==> config.mk <==
export PLATFORM = ihp-sg13g2
export DESIGN_NAME = fetch_sequencer_flat
export DESIGN_NICKNAME = d
export VERILOG_FILES = /design/src/rtl/fetch_sequencer_if.sv /design/src/rtl/fetch_sequencer.sv /design/src/flat_wrapper.sv
export SDC_FILE = /design/constraint.sdc
export NUM_CORES = 1
export LEC_CHECK = 0
export BUFFER_PORTS_ARGS = -buffer_cell sg13g2_buf_4
export CORE_MARGIN = 22
export CORE_UTILIZATION = 39
export CTS_BUF_LIST = sg13g2_buf_16
export DETAILED_ROUTE_END_ITERATION = 10
export PLACE_DENSITY = 0.6
export SYNTH_ARGS = -nofsm -noshare
export SYNTH_HDL_FRONTEND = slang
export SYNTH_SLANG_ARGS = --single-unit
==> constraint.sdc <==
create_clock -name clk -period 1.42 [get_ports clk]
set_input_delay 0.142 -clock clk [delete_from_list [all_inputs] [get_ports clk]]
set_output_delay 0.142 -clock clk [all_outputs]
set_load 0.01 [all_outputs]
==> src/rtl/fetch_sequencer_if.sv <==
// fetch_sequencer_if: bundles the fetch controller's instruction-memory
// req/ack handshake, the decode valid/stall handshake and the branch-control
// redirect inputs.
//   master : the fetch sequencer (drives imem_req/imem_addr, if_*, flush, misalign)
//   slave  : the surrounding pipeline and memory (drives branch_*, stall, imem_ack/rdata)
interface fetch_sequencer_if #(
  parameter int XLEN = 32
);
  logic [1:0]      branch_sel;
  logic [XLEN-1:0] branch_target;
  logic [XLEN-1:0] jump_target;
  logic            stall;
  logic            imem_ack;
  logic [31:0]     imem_rdata;
  logic            imem_req;
  logic [XLEN-1:0] imem_addr;
  logic            if_valid;
  logic [31:0]     if_instr;
  logic [XLEN-1:0] if_pc;
  logic            flush;
  logic            misalign;

  modport master (
    input  branch_sel, branch_target, jump_target, stall, imem_ack, imem_rdata,
    output imem_req, imem_addr, if_valid, if_instr, if_pc, flush, misalign
  );

  modport slave (
    output branch_sel, branch_target, jump_target, stall, imem_ack, imem_rdata,
    input  imem_req, imem_addr, if_valid, if_instr, if_pc, flush, misalign
  );
endinterface

==> src/rtl/fetch_sequencer.sv <==
// fetch_sequencer: fetch-stage controller. Owns the PC, issues instruction
// memory requests over req/ack, presents fetched words to decode over
// valid/stall, and applies redirects from branch_sel.
// Ports:
//   clk   - rising-edge clock
//   rst_n - asynchronous active-low reset
//   bus   - fetch_sequencer_if.master (redirect, memory and decode handshakes)
// Optional feature macro: FETCH_MISALIGN_TRAP_EN
//   defined   : misaligned redirect targets load TRAP_VEC and pulse misalign
//   undefined : target bits [1:0] forced to 00, misalign tied 0
//
// state | meaning
// BOOT  | reset state, no request, redirects ignored
// REQ   | request outstanding at addr
// HOLD  | instruction presented to decode, waiting for stall=0
// DRAIN | redirected while a request is outstanding; finish it, discard data
module fetch_sequencer #(
  parameter int              XLEN     = 32,
  parameter logic [XLEN-1:0] RESET_PC = '0,
  parameter logic [XLEN-1:0] TRAP_VEC = XLEN'('h100)
) (
  input logic                clk,
  input logic                rst_n,
  fetch_sequencer_if.master  bus
);

  typedef enum logic [1:0] {
    BOOT  = 2'd0,
    REQ   = 2'd1,
    HOLD  = 2'd2,
    DRAIN = 2'd3
  } state_e;

  state_e          state_q;
  logic [XLEN-1:0] pc_q;
  logic [XLEN-1:0] addr_q;
  logic [31:0]     if_instr_q;
  logic [XLEN-1:0] if_pc_q;
  logic            if_valid_q;
  logic            flush_q;
  logic            misalign_q;

  logic            redirect;
  logic [XLEN-1:0] tgt_raw;
  logic [XLEN-1:0] tgt;
  logic            tgt_mis;

  assign redirect = (bus.branch_sel != 2'b00);
  assign tgt_raw  = (bus.branch_sel == 2'b01) ? bus.branch_target : bus.jump_target;

`ifdef FETCH_MISALIGN_TRAP_EN
  assign tgt_mis = |tgt_raw[1:0];
  assign tgt     = tgt_mis ? TRAP_VEC : tgt_raw;
`else
  assign tgt_mis = 1'b0;
  assign tgt     = {tgt_raw[XLEN-1:2], 2'b00};
  // TRAP_VEC and the low target bits only matter with the trap enabled.
  logic unused_trap;
  assign unused_trap = ^{TRAP_VEC, tgt_raw[1:0]};
`endif

  always_ff @(posedge clk or negedge rst_n) begin
    if (!rst_n) begin
      state_q    <= BOOT;
      pc_q       <= '0;
      addr_q     <= '0;
      if_instr_q <= '0;
      if_pc_q    <= '0;
      if_valid_q <= 1'b0;
      flush_q    <= 1'b0;
      misalign_q <= 1'b0;
    end else begin
      flush_q    <= 1'b0;
      misalign_q <= 1'b0;
      // Any redirect seen outside BOOT is accepted and flushes younger work.
      if (redirect && state_q != BOOT) begin
        flush_q    <= 1'b1;
        misalign_q <= tgt_mis;
      end
      case (state_q)
        BOOT: begin
          pc_q    <= RESET_PC;
          addr_q  <= RESET_PC;
          state_q <= REQ;
        end
        REQ: begin
          if (redirect) begin
            pc_q <= tgt;
            if (bus.imem_ack) begin
              addr_q <= tgt;
            end else begin
              state_q <= DRAIN;
            end
          end else if (bus.imem_ack) begin
            if_instr_q <= bus.imem_rdata;
            if_pc_q    <= addr_q;
            if_valid_q <= 1'b1;
            state_q    <= HOLD;
          end
        end
        HOLD: begin
          if (redirect) begin
            if_valid_q <= 1'b0;
            pc_q       <= tgt;
            addr_q     <= tgt;
            state_q    <= REQ;
          end else if (!bus.stall) begin
            if_valid_q <= 1'b0;
            pc_q       <= pc_q + XLEN'(4);
            addr_q     <= pc_q + XLEN'(4);
            state_q    <= REQ;
          end
        end
        DRAIN: begin
          // Keep the stale request up until acked; newest target wins.
          if (redirect) pc_q <= tgt;
          if (bus.imem_ack) begin
            addr_q  <= redirect ? tgt : pc_q;
            state_q <= REQ;
          end
        end
        default: state_q <= BOOT;
      endcase
    end
  end

  assign bus.imem_req  = (state_q == REQ) || (state_q == DRAIN);
  assign bus.imem_addr = addr_q;
  assign bus.if_valid  = if_valid_q;
  assign bus.if_instr  = if_instr_q;
  assign bus.if_pc     = if_pc_q;
  assign bus.flush     = flush_q;
  assign bus.misalign  = misalign_q;

endmodule

==> src/flat_wrapper.sv <==
// flat-port wrapper written by rule: the top's interface ports become plain ports
module fetch_sequencer_flat 
#(
  parameter int              XLEN     = 32,
  parameter logic [XLEN-1:0] RESET_PC = '0,
  parameter logic [XLEN-1:0] TRAP_VEC = XLEN'('h100)
)
  (clk, rst_n, bus_branch_sel, bus_branch_target, bus_jump_target, bus_stall, bus_imem_ack, bus_imem_rdata, bus_imem_req, bus_imem_addr, bus_if_valid, bus_if_instr, bus_if_pc, bus_flush, bus_misalign);
  fetch_sequencer_if #(.XLEN(XLEN)) bus_i ();
  input logic clk;
  input logic rst_n;
  input wire logic [$bits(bus_i.branch_sel)-1:0] bus_branch_sel;
  input wire logic [$bits(bus_i.branch_target)-1:0] bus_branch_target;
  input wire logic [$bits(bus_i.jump_target)-1:0] bus_jump_target;
  input wire logic [$bits(bus_i.stall)-1:0] bus_stall;
  input wire logic [$bits(bus_i.imem_ack)-1:0] bus_imem_ack;
  input wire logic [$bits(bus_i.imem_rdata)-1:0] bus_imem_rdata;
  output wire logic [$bits(bus_i.imem_req)-1:0] bus_imem_req;
  output wire logic [$bits(bus_i.imem_addr)-1:0] bus_imem_addr;
  output wire logic [$bits(bus_i.if_valid)-1:0] bus_if_valid;
  output wire logic [$bits(bus_i.if_instr)-1:0] bus_if_instr;
  output wire logic [$bits(bus_i.if_pc)-1:0] bus_if_pc;
  output wire logic [$bits(bus_i.flush)-1:0] bus_flush;
  output wire logic [$bits(bus_i.misalign)-1:0] bus_misalign;
  assign bus_i.branch_sel = bus_branch_sel;
  assign bus_i.branch_target = bus_branch_target;
  assign bus_i.jump_target = bus_jump_target;
  assign bus_i.stall = bus_stall;
  assign bus_i.imem_ack = bus_imem_ack;
  assign bus_i.imem_rdata = bus_imem_rdata;
  assign bus_imem_req = bus_i.imem_req;
  assign bus_imem_addr = bus_i.imem_addr;
  assign bus_if_valid = bus_i.if_valid;
  assign bus_if_instr = bus_i.if_instr;
  assign bus_if_pc = bus_i.if_pc;
  assign bus_flush = bus_i.flush;
  assign bus_misalign = bus_i.misalign;
  fetch_sequencer #(.XLEN(XLEN), .RESET_PC(RESET_PC), .TRAP_VEC(TRAP_VEC)) u_core (.clk(clk), .rst_n(rst_n), .bus(bus_i));
endmodule
==> results.sh, run 1 <==
export IMPL_seqPwrFrac_pct=40.7
export IMPL_final_max_slew_violation_count=0
export IMPL_clockRootBuffer="buf_16"
export IMPL_final_cells=1311
export IMPL_grt_pass1_vias=8276
export IMPL_synth_flop_cell="dfrbpq_1"
export IMPL_internal_power_uw=12830
export IMPL_yosys_warnings=1
export IMPL_antenna_found_initial=0
export IMPL_p_leak_uw=1.199
export IMPL_gp_congestion=0.5511
export IMPL_cts_sinks=132
export IMPL_reg2reg_to="u_core.bus.imem_addr[26]"
export IMPL_pwr_density_cell_nw_per_um2=757.1
export IMPL_fmax_ghz=0.7405
export IMPL_clkLatencyLatePin_ns=0.30
export IMPL_worstPathMaxFanout=8
export IMPL_drt_pass1_iter_count=4
export IMPL_wl_metal3_um=18720
export IMPL_slew_headroom_pct=88.58
export IMPL_drive_gt1_share_pct=24.10
export IMPL_fp_dieArea_um2=56890
export IMPL_total_power_uw=16120
export IMPL_combPwrFrac_pct=17.6
export IMPL_fin_skew_ns=0.02397
export IMPL_track_usage_pct=9.379
export IMPL_clkTransAtPathRegs_ns=0.02
export IMPL_fin_area_um2=21290
export IMPL_regToRegStartpoint="u_core.state_q[1]"
export IMPL_hold_violations=0
export IMPL_ys_ff_latch=132
export IMPL_period_needed_ns=1.350
export IMPL_ff2ff_path_depth=8
export IMPL_cts_tree="done"
export IMPL_layout_nets=1411
export IMPL_drc=0
export IMPL_die_h_um=238.5
export IMPL_core_area_um2=37480
export IMPL_min_path_cells=2
export IMPL_cts_buffer_depth=3
export IMPL_startpoint="u_core.state_q[1]"
export IMPL_finalSetupViolCount=0
export IMPL_violations="fanout limit"
export IMPL_synthCells=921
export IMPL_post_dp_hpwl_um=32100
export IMPL_worst_pin_slew_ns=0.2862
export IMPL_place_inst=1227
export IMPL_p_clk_share_pct=41.7
export IMPL_drt_iter0_markers=551
export IMPL_grt_pass1_wl_um=61210
export IMPL_synth_area_um2=14760
export IMPL_wl_metal4_um=1404
export IMPL_endpoint_kind="flop"
export IMPL_antenna_left=0
export IMPL_boundaryPins=202
export IMPL_min_period_over_period_pct=95.10
export IMPL_grt_start_max_net_pins=17
export IMPL_avgSynthCellArea_um2=16.02
export IMPL_yosysUniqueCellTypes=32
export IMPL_cts_buffers_inserted=49
export IMPL_p_switching_uw=3288
export IMPL_numPortBuffers=196
export IMPL_routed_wirelength_um=41300
export IMPL_hp_class="input pin to flop"
export IMPL_worstSetupStartpointType="flop"
export IMPL_final_cell_mix="206 x buf_4, 151 x buf_1, 132 x dfrbpq_1"
export IMPL_seq_area_frac_synth_pct=43.83
export IMPL_row_count=51
export IMPL_viasPerCell=6.202
export IMPL_wire_per_inst_um=31.50
export IMPL_cap_viol_max_count=0
export IMPL_max_vdd_ir_drop_uv=22300
export IMPL_arrival_ns=1.51
export IMPL_worstPathRequired_ns=1.58
export IMPL_final_common_cell="buf_4"
export IMPL_post_dp_cell_area_um2=18530
export IMPL_initial_core_util_pct=39.38
export IMPL_grt_setup_unrepaired="no"
export IMPL_metal2_length_um=21170
export IMPL_drv_fanout=1
export IMPL_syn_num_nets=1023
export IMPL_reg2reg_slack_ns=0.07
export IMPL_via_count=8131
export IMPL_worstHoldEndpoint="u_core.bus.if_instr[6]"
export IMPL_antenna_cells=0
export IMPL_status="complete, but fails checks"
export IMPL_min_delay_start="bus_imem_rdata[6]"
export IMPL_syn_to_final_growth_pct=44.29
export IMPL_worstSetupPathType="flop to flop"
export IMPL_switching_share_pct=20.39
export IMPL_die_w_um=238.5
export IMPL_nWellTaps=0
export IMPL_htree_levels=5
export IMPL_grt_overflow_total=0
==> power groups by stage <==
stage                     sequential [µW]  combinational [µW]  clock, µW
final                                6560                2840       6720
after global routing                 6650                3090       6990
after CTS                            6570                2820       6780
after detailed placement             6590                2800          0
after global placement               6570                2790          0
after floorplan                      6640                1100          0
==> through the flow <==
stage | TNS [ns] | setup slack [ns] | util, % | hold slack [ns]
after floorplan | 0 | 0.1201 | - | 0.2390
after global placement | -0.6260 | -0.04299 | 49.44 | 0.2638
after detailed placement | -1.299 | -0.07612 | 49.44 | 0.2683
after CTS | 0 | 0.02782 | 55.45 | 0.01123
after global routing | 0 | 0.002688 | 56.81 | 0.002241
final | 0 | 0.06962 | 56.81 | 0.05187
==> flip-flops by register name (all words and copies together) (netlist names) <==
name                  flops
u_core.pc_q              32
u_core.bus.if_instr      32
u_core.bus.if_pc         32
u_core.bus.flush          1
u_core.bus.imem_addr     32
u_core.state_q            2
u_core.bus.if_valid       1
==> cell type report <==
class	instances	area, µm²
sequential	132	6467
fill	2010	16180
clock inverter	4	21.77
clock buffer	49	2223
tie	1	7.258
multi-input combinational	633	7112
inverter	55	301.2
timing repair buffer	437	5160
==> critical path, cell delays in order, from the launching register on <==
cell and delay, ns:
dfrbpq_1 0.28, buf_2 0.18, nor2b_1 0.08, a21oi_2 0.11, nand2_1 0.09, buf_2 0.16, buf_1 0.14, a221oi_1 0.12
a22oi_1 0.07
==> kinds of logic after synthesis <==
| kind of cell | after synthesis | share of synthesized area (%) |
|---|---|---|
| AO/OA/AOI/OAI | 208 | 14.66 |
| AND/OR/NAND/NOR | 301 | 18.27 |
| XOR/XNOR | 8 | 0.7870 |
| flip-flops | 132 | 43.83 |
| other | 1 | 0.04919 |
| buffers and inverters | 155 | 8.140 |
| multiplexers | 116 | 14.26 |
==> cell usage after synthesis, types with 6 or more instances <==
cell type | n | area share, %
a21oi_1 | 40 | 2.5
and3_1 | 8 | 0.69
a22oi_1 | 39 | 2.9
nand2_1 | 66 | 3.2
nor3_1 | 24 | 1.5
nand4_1 | 21 | 1.5
xnor2_1 | 6 | 0.59
nand2b_1 | 32 | 2.0
buf_4 | 7 | 0.69
buf_2 | 33 | 2.0
o21ai_1 | 86 | 5.3
nor4_1 | 9 | 0.66
nor2_1 | 52 | 2.6
a21o_1 | 15 | 1.3
inv_1 | 55 | 2.0
nor2b_1 | 6 | 0.37
and2_1 | 18 | 1.1
buf_1 | 56 | 2.8
nand3_1 | 42 | 2.6
mux2_1 | 116 | 14
dfrbpq_1 | 132 | 44
a221oi_1 | 28 | 2.8
==> worst max path at each step <==
stage                                           to  slack (ns)  cells past startpoint
after detailed placement       u_core.bus.if_pc[1]       -0.08                      6
after global routing      u_core.bus.imem_addr[26]       0.003                      8
final                     u_core.bus.imem_addr[26]        0.07                      8
after CTS                          u_core.pc_q[28]        0.03                      7
after global placement      u_core.bus.if_instr[5]       -0.04                      6
after floorplan                    u_core.pc_q[30]        0.12                      9
==> timing repair <==
action                     CTS  global route
hold endpoints to repair     0            28
setup buffers                0             3
hold buffers                 0            28
pin swaps                    0             2
gates resized for setup      2             7
setup endpoints to repair    9            17
cloned                       0             0
==> layer usage <==
layer,part of all wire (%),GRT usage (%),vias to the layer above
Metal5,0.019,0,-
Metal4,3.4,0.1450,2
Metal3,45,15.24,202
Metal2,51,22.97,3794
Metal1,-,-,4133
(Power assumes the default switching activity.)
==> inputs of run 2 (changes only) <==
Settings changed: SETUP_SLACK_MARGIN set to 0.1.
==> run 2 against run 1 <==
The run still ends with fanout limit unresolved. Cell count grew 1.3%. Hold slack lost 0.00053 ns. Sequential share of layout area shrank 0.35 points. Clock skew shrank 0.0017 ns. Via count grew 1.2%. Register-to-register slack is essentially flat. Critical path depth shrank 1. Worst setup slack lost 0.0085 ns. Largest power group unchanged.
==> results.sh, run 2 (same netlist as run 1, synthesis figures left out) <==
export IMPL_status="complete, but fails checks"
export IMPL_violations="fanout limit"
export IMPL_fin_skew_ns=0.02230
export IMPL_fin_area_um2=21570
export IMPL_clkTransAtPathRegs_ns=0.02
export IMPL_final_max_slew_violation_count=0
export IMPL_worstPathRequired_ns=1.57
export IMPL_worst_pin_slew_ns=0.2385
export IMPL_p_leak_uw=1.188
export IMPL_max_vdd_ir_drop_uv=22300
export IMPL_layout_nets=1428
export IMPL_fmax_ghz=0.7359
export IMPL_grt_pass1_wl_um=61380
export IMPL_min_path_cells=2
export IMPL_cts_sinks=132
export IMPL_die_w_um=238.5
export IMPL_finalSetupViolCount=0
export IMPL_fp_dieArea_um2=56890
export IMPL_numPortBuffers=196
export IMPL_track_usage_pct=9.401
export IMPL_syn_to_final_growth_pct=46.17
export IMPL_reg2reg_slack_ns=0.06
export IMPL_row_count=51
export IMPL_hold_violations=0
export IMPL_cap_viol_max_count=0
export IMPL_min_period_over_period_pct=95.69
export IMPL_slew_headroom_pct=90.49
export IMPL_nWellTaps=0
export IMPL_grt_overflow_total=0
export IMPL_boundaryPins=202
export IMPL_nFillCells=1989
export IMPL_hold_slack_ns=0.05133
export IMPL_layout_area_seq_um2=6476
export IMPL_final_cell_mix="207 x buf_4, 160 x buf_1, 127 x dfrbpq_1"
export IMPL_cts_tree="done"
export IMPL_drt_pass1_iter_count=5
export IMPL_grt_start_max_net_pins=17
export IMPL_pwr_density_cell_nw_per_um2=748.5
export IMPL_worstSetupStartpointType="flop"
export IMPL_metal2_length_um=20940
export IMPL_post_dp_hpwl_um=32100
export IMPL_clkLatencyLatePin_ns=0.30
export IMPL_post_dp_cell_area_um2=18530
export IMPL_ff2ff_path_depth=7
export IMPL_wire_per_inst_um=31.38
export IMPL_htree_levels=5
export IMPL_worstPathMaxFanout=3
export IMPL_antenna_found_initial=0
export IMPL_worstSetupPathType="flop to flop"
export IMPL_final_common_cell="buf_4"
export IMPL_multi_input_area_um2=7194
export IMPL_period_needed_ns=1.359
export IMPL_gp_congestion=0.5511
export IMPL_wl_metal3_um=18840
export IMPL_cts_buffers_inserted=49
export IMPL_antenna_left=0
export IMPL_drt_iter0_markers=550
export IMPL_arrival_ns=1.51
export IMPL_clockRootBuffer="buf_16"
export IMPL_initial_core_util_pct=39.38
export IMPL_viasPerCell=6.197
export IMPL_cts_buffer_depth=3
export IMPL_wl_metal4_um=1861
export IMPL_drc=0
export IMPL_routed_wirelength_um=41680
export IMPL_core_area_um2=37480
export IMPL_drv_fanout=1
export IMPL_grt_pass1_vias=8304
export IMPL_grt_setup_unrepaired="yes"
export IMPL_drive_gt1_share_pct=25.60
export IMPL_via_count=8230
export IMPL_antenna_cells=0
export IMPL_hp_class="input pin to flop"
export IMPL_endpoint_kind="flop"
export IMPL_die_h_um=238.5
## run 2: cell types whose count changed in the layout (fill, tap and decap cells not counted), sizes merged
| cell | delta |
|---|---|
| buf | +17 |
## run 2: through the flow
stage / setup slack [ns] / setup TNS [ns] / utilization, % / std cells / total power [µW]
after floorplan: 0.1201 / 0 / - / 921 / 7735
after global routing: 0.04354 / 0 / 57.56 / 1328 / 16760
after CTS: 0.09492 / 0 / 55.61 / 1282 / 16170
final: 0.06115 / 0 / 57.56 / 1328 / 16140
after global placement: -0.04299 / -0.6260 / 49.44 / 1227 / 9359
after detailed placement: -0.07612 / -1.299 / 49.44 / 1227 / 9391
## run 2: layout make-up
cell class                      instances  area share [%]
Sequential cell                       132           30.02
Inverter                               55           1.396
Timing Repair Buffer                  454           24.79
Clock buffer                           49           10.30
Clock inverter                          4          0.1009
Multi-Input combinational cell        633           33.35
Tie cell                                1         0.03365
## run 2: repair_timing
item,4_1_cts,5_1_grt
hold buffers,0,28
setup buffers,2,18
endpoints found under the setup margin,58,42
endpoints found under the hold margin,0,28
pin swaps,3,19
resized for setup,10,28
## run 2: critical path: stages, from the launching register on
cell,delay (ns)
dfrbpq_2,0.19
and4_2,0.22
buf_1,0.09
and4_2,0.19
buf_2,0.10
and3_1,0.14
mux2_1,0.17
a221oi_1,0.12
## run 2: metal layers
layer	track usage, %	share of wire (%)	vias to the layer above
Metal3	15.26	45	266
Metal2	22.92	50	3787
Metal5	0	0.084	-
Metal1	-	-	4168
Metal4	0.2748	4.5	9
## run 2: path summary, 6_finish.rpt
| kind | start | to |
|---|---|---|
| min in group asynchronous | rst_n | u_core.bus.if_pc[11] |
| worst min-delay path | bus_imem_rdata[6] | u_core.bus.if_instr[6] |
| worst max register to register | u_core.pc_q[8] | u_core.bus.imem_addr[20] |
| worst min register to register | u_core.pc_q[1] | u_core.pc_q[1] |
| worst max-delay path | u_core.pc_q[8] | u_core.bus.imem_addr[20] |
| max in group asynchronous | rst_n | u_core.pc_q[18] |
## run 2: report_power, final
part	total, µW	switching (µW)	internal [µW]
combinational	2860	1200	1670
sequential	6570	380	6190
clock	6720	1720	5000
==> inputs of run 3 (changes only) <==
Settings changed: BUFFER_PORTS_ARGS -buffer_cell sg13g2_buf_4 to -buffer_cell sg13g2_buf_2, CORE_MARGIN 22 to 20.
==> run 3 against run 2 <==
The flow still finishes with violations (fanout limit). Clock power decreased by 0.6%. Largest cell class unchanged. Hold slack got worse by 0.0029 ns. Maximum frequency increased by 2.7%. Worst setup slack improved by 0.036 ns. Sequential power about the same. Design area decreased by 6.5%. Cell count decreased by 1.6%.
==> results.sh, run 3 (same netlist as run 1, synthesis figures left out) <==
export IMPL_status="complete, but fails checks"
export IMPL_violations="fanout limit"
export IMPL_die_h_um=234.5
export IMPL_cpPeakStageDelay_ns=0.25
export IMPL_final_cell_mix="246 x buf_2, 149 x buf_1, 128 x dfrbpq_1"
export IMPL_routed_wirelength_um=40670
export IMPL_grt_pass1_vias=8268
export IMPL_nWellTaps=0
export IMPL_syn_to_final_growth_pct=36.60
export IMPL_finalSetupViolCount=0
export IMPL_crit_buf_inv=2
export IMPL_total_power_uw=15640
export IMPL_use_metal3_pct=15.85
export IMPL_endpoint_kind="flop"
export IMPL_path_cells="and4_2 -> and4_2 -> buf_2 -> nand3_1 -> buf_1 -> mux2_1 -> a22oi_1"
export IMPL_cts_sinks=132
export IMPL_boundaryPins=202
export IMPL_grt_pass1_wl_um=59770
export IMPL_cts_buffer_depth=3
export IMPL_track_usage_pct=9.531
export IMPL_startpoint="u_core.pc_q[3]"
export IMPL_fin_skew_ns=0.01738
export IMPL_reg2reg_slack_ns=0.1
export IMPL_gp_congestion=0.5516
export IMPL_antenna_found_initial=0
export IMPL_final_common_cell="buf_2"
export IMPL_arrival_ns=1.48
export IMPL_worstPathRequired_ns=1.58
export IMPL_min_period_over_period_pct=93.18
export IMPL_cts_buffers_inserted=49
export IMPL_grt_overflow_total=0
export IMPL_row_count=50
export IMPL_metal4_usage_pct=0.1517
export IMPL_drv_fanout=1
export IMPL_clockRootBuffer="buf_16"
export IMPL_drive_gt1_share_pct=25.63
export IMPL_cts_tree="done"
export IMPL_antenna_cells=0
export IMPL_grt_setup_unrepaired="yes"
export IMPL_p_leak_uw=1.190
export IMPL_cp_endpoint="u_core.bus.imem_addr[22]"
export IMPL_layout_nets=1407
export IMPL_crit_top_cell="and4_2"
export IMPL_post_dp_hpwl_um=31830
export IMPL_cp_top_family="simple AND/OR/NAND/NOR gates"
export IMPL_htree_levels=5
export IMPL_pwr_density_cell_nw_per_um2=776.0
export IMPL_setup_slack_ns=0.09678
export IMPL_initial_core_util_pct=40.26
export IMPL_dp_slack_ns=-0.005053
export IMPL_core_area_um2=36650
export IMPL_worstPathMaxFanout=6
export IMPL_slew_headroom_pct=88.39
export IMPL_clkTransAtPathRegs_ns=0.02
export IMPL_period_needed_ns=1.323
export IMPL_fp_dieArea_um2=55000
export IMPL_hold_violations=0
export IMPL_viasPerCell=6.305
export IMPL_wire_per_inst_um=31.12
export IMPL_reg2reg_to="u_core.bus.imem_addr[22]"
export IMPL_drt_iter0_markers=338
export IMPL_drt_pass1_iter_count=4
export IMPL_fmax_ghz=0.7557
export IMPL_die_w_um=234.5
export IMPL_crit_cells=7
export IMPL_cap_viol_max_count=0
export IMPL_worstSetupStartpointType="flop"
export IMPL_regToRegStartpoint="u_core.pc_q[3]"
export IMPL_worst_pin_slew_ns=0.2910
export IMPL_ff2ff_path_depth=7
export IMPL_final_max_slew_violation_count=0
export IMPL_grt_use_metal2_pct=22.88
export IMPL_hp_class="input pin to flop"
export IMPL_via_count=8241
export IMPL_fin_util_pct=55.00
export IMPL_max_vdd_ir_drop_uv=22100
export IMPL_nFillCells=2023
export IMPL_crit_slowest_cell="and4_2"
export IMPL_numPortBuffers=196
export IMPL_grt_busiest_layer="Metal2"
export IMPL_worstSetupPathType="flop to flop"
export IMPL_antenna_left=0
export IMPL_grt_start_max_net_pins=17
export IMPL_drc=0
export IMPL_clkLatencyLatePin_ns=0.29
-- run 3: power breakdown --
part           internal [µW]  switching, µW
logic                   1240           1180
clock network           5000           1680
registers               6190            356
total                  12400           3220
-- run 3: what timing repair did --
action	4_1_cts	5_1_grt
hold endpoints to repair	0	18
pin swaps	1	17
resized for setup	9	16
setup endpoints to repair	33	44
hold buffers	0	18
setup buffers	0	13
-- run 3: through the flow --
step                hold slack [ns]  area [µm²]  cells  setup TNS [ns]
global placement             0.2656       17420   1223               0
global route              0.0006925       20160   1307               0
detailed placement           0.2660       17420   1223       -0.005053
floorplan                    0.2390       14760    921               0
CTS                        0.008742       19720   1276               0
finish                      0.04840       20160   1307               0
-- run 3: worst min-delay path by stage --
stage,cells after the start,end,startpoint
after floorplan,0,u_core.bus.flush,rst_n
after global placement,1,u_core.pc_q[1],u_core.pc_q[1]
after detailed placement,1,u_core.pc_q[1],u_core.pc_q[1]
after CTS,2,u_core.bus.if_instr[9],bus_imem_rdata[9]
after global routing,2,u_core.bus.if_instr[31],bus_imem_rdata[31]
final,2,u_core.bus.if_instr[15],bus_imem_rdata[15]
-- run 3: routing by layer --
layer   wire (µm)  vias up
Metal1          -     4124
Metal2      20670     3867
Metal3      18610      250
Metal4       1392        0
Metal5          0        -
-- run 3: layout make-up --
type                       instances  area, µm²  area share [%]
clock inverter                     4      21.77          0.1080
clock buffer                      49       2223           11.03
inverter                          55      299.4           1.485
tie                                1      7.258         0.03600
timing repair buffer             433       3988           19.78
sequential                       132       6474           32.12
multi-input combinational        633       7145           35.45
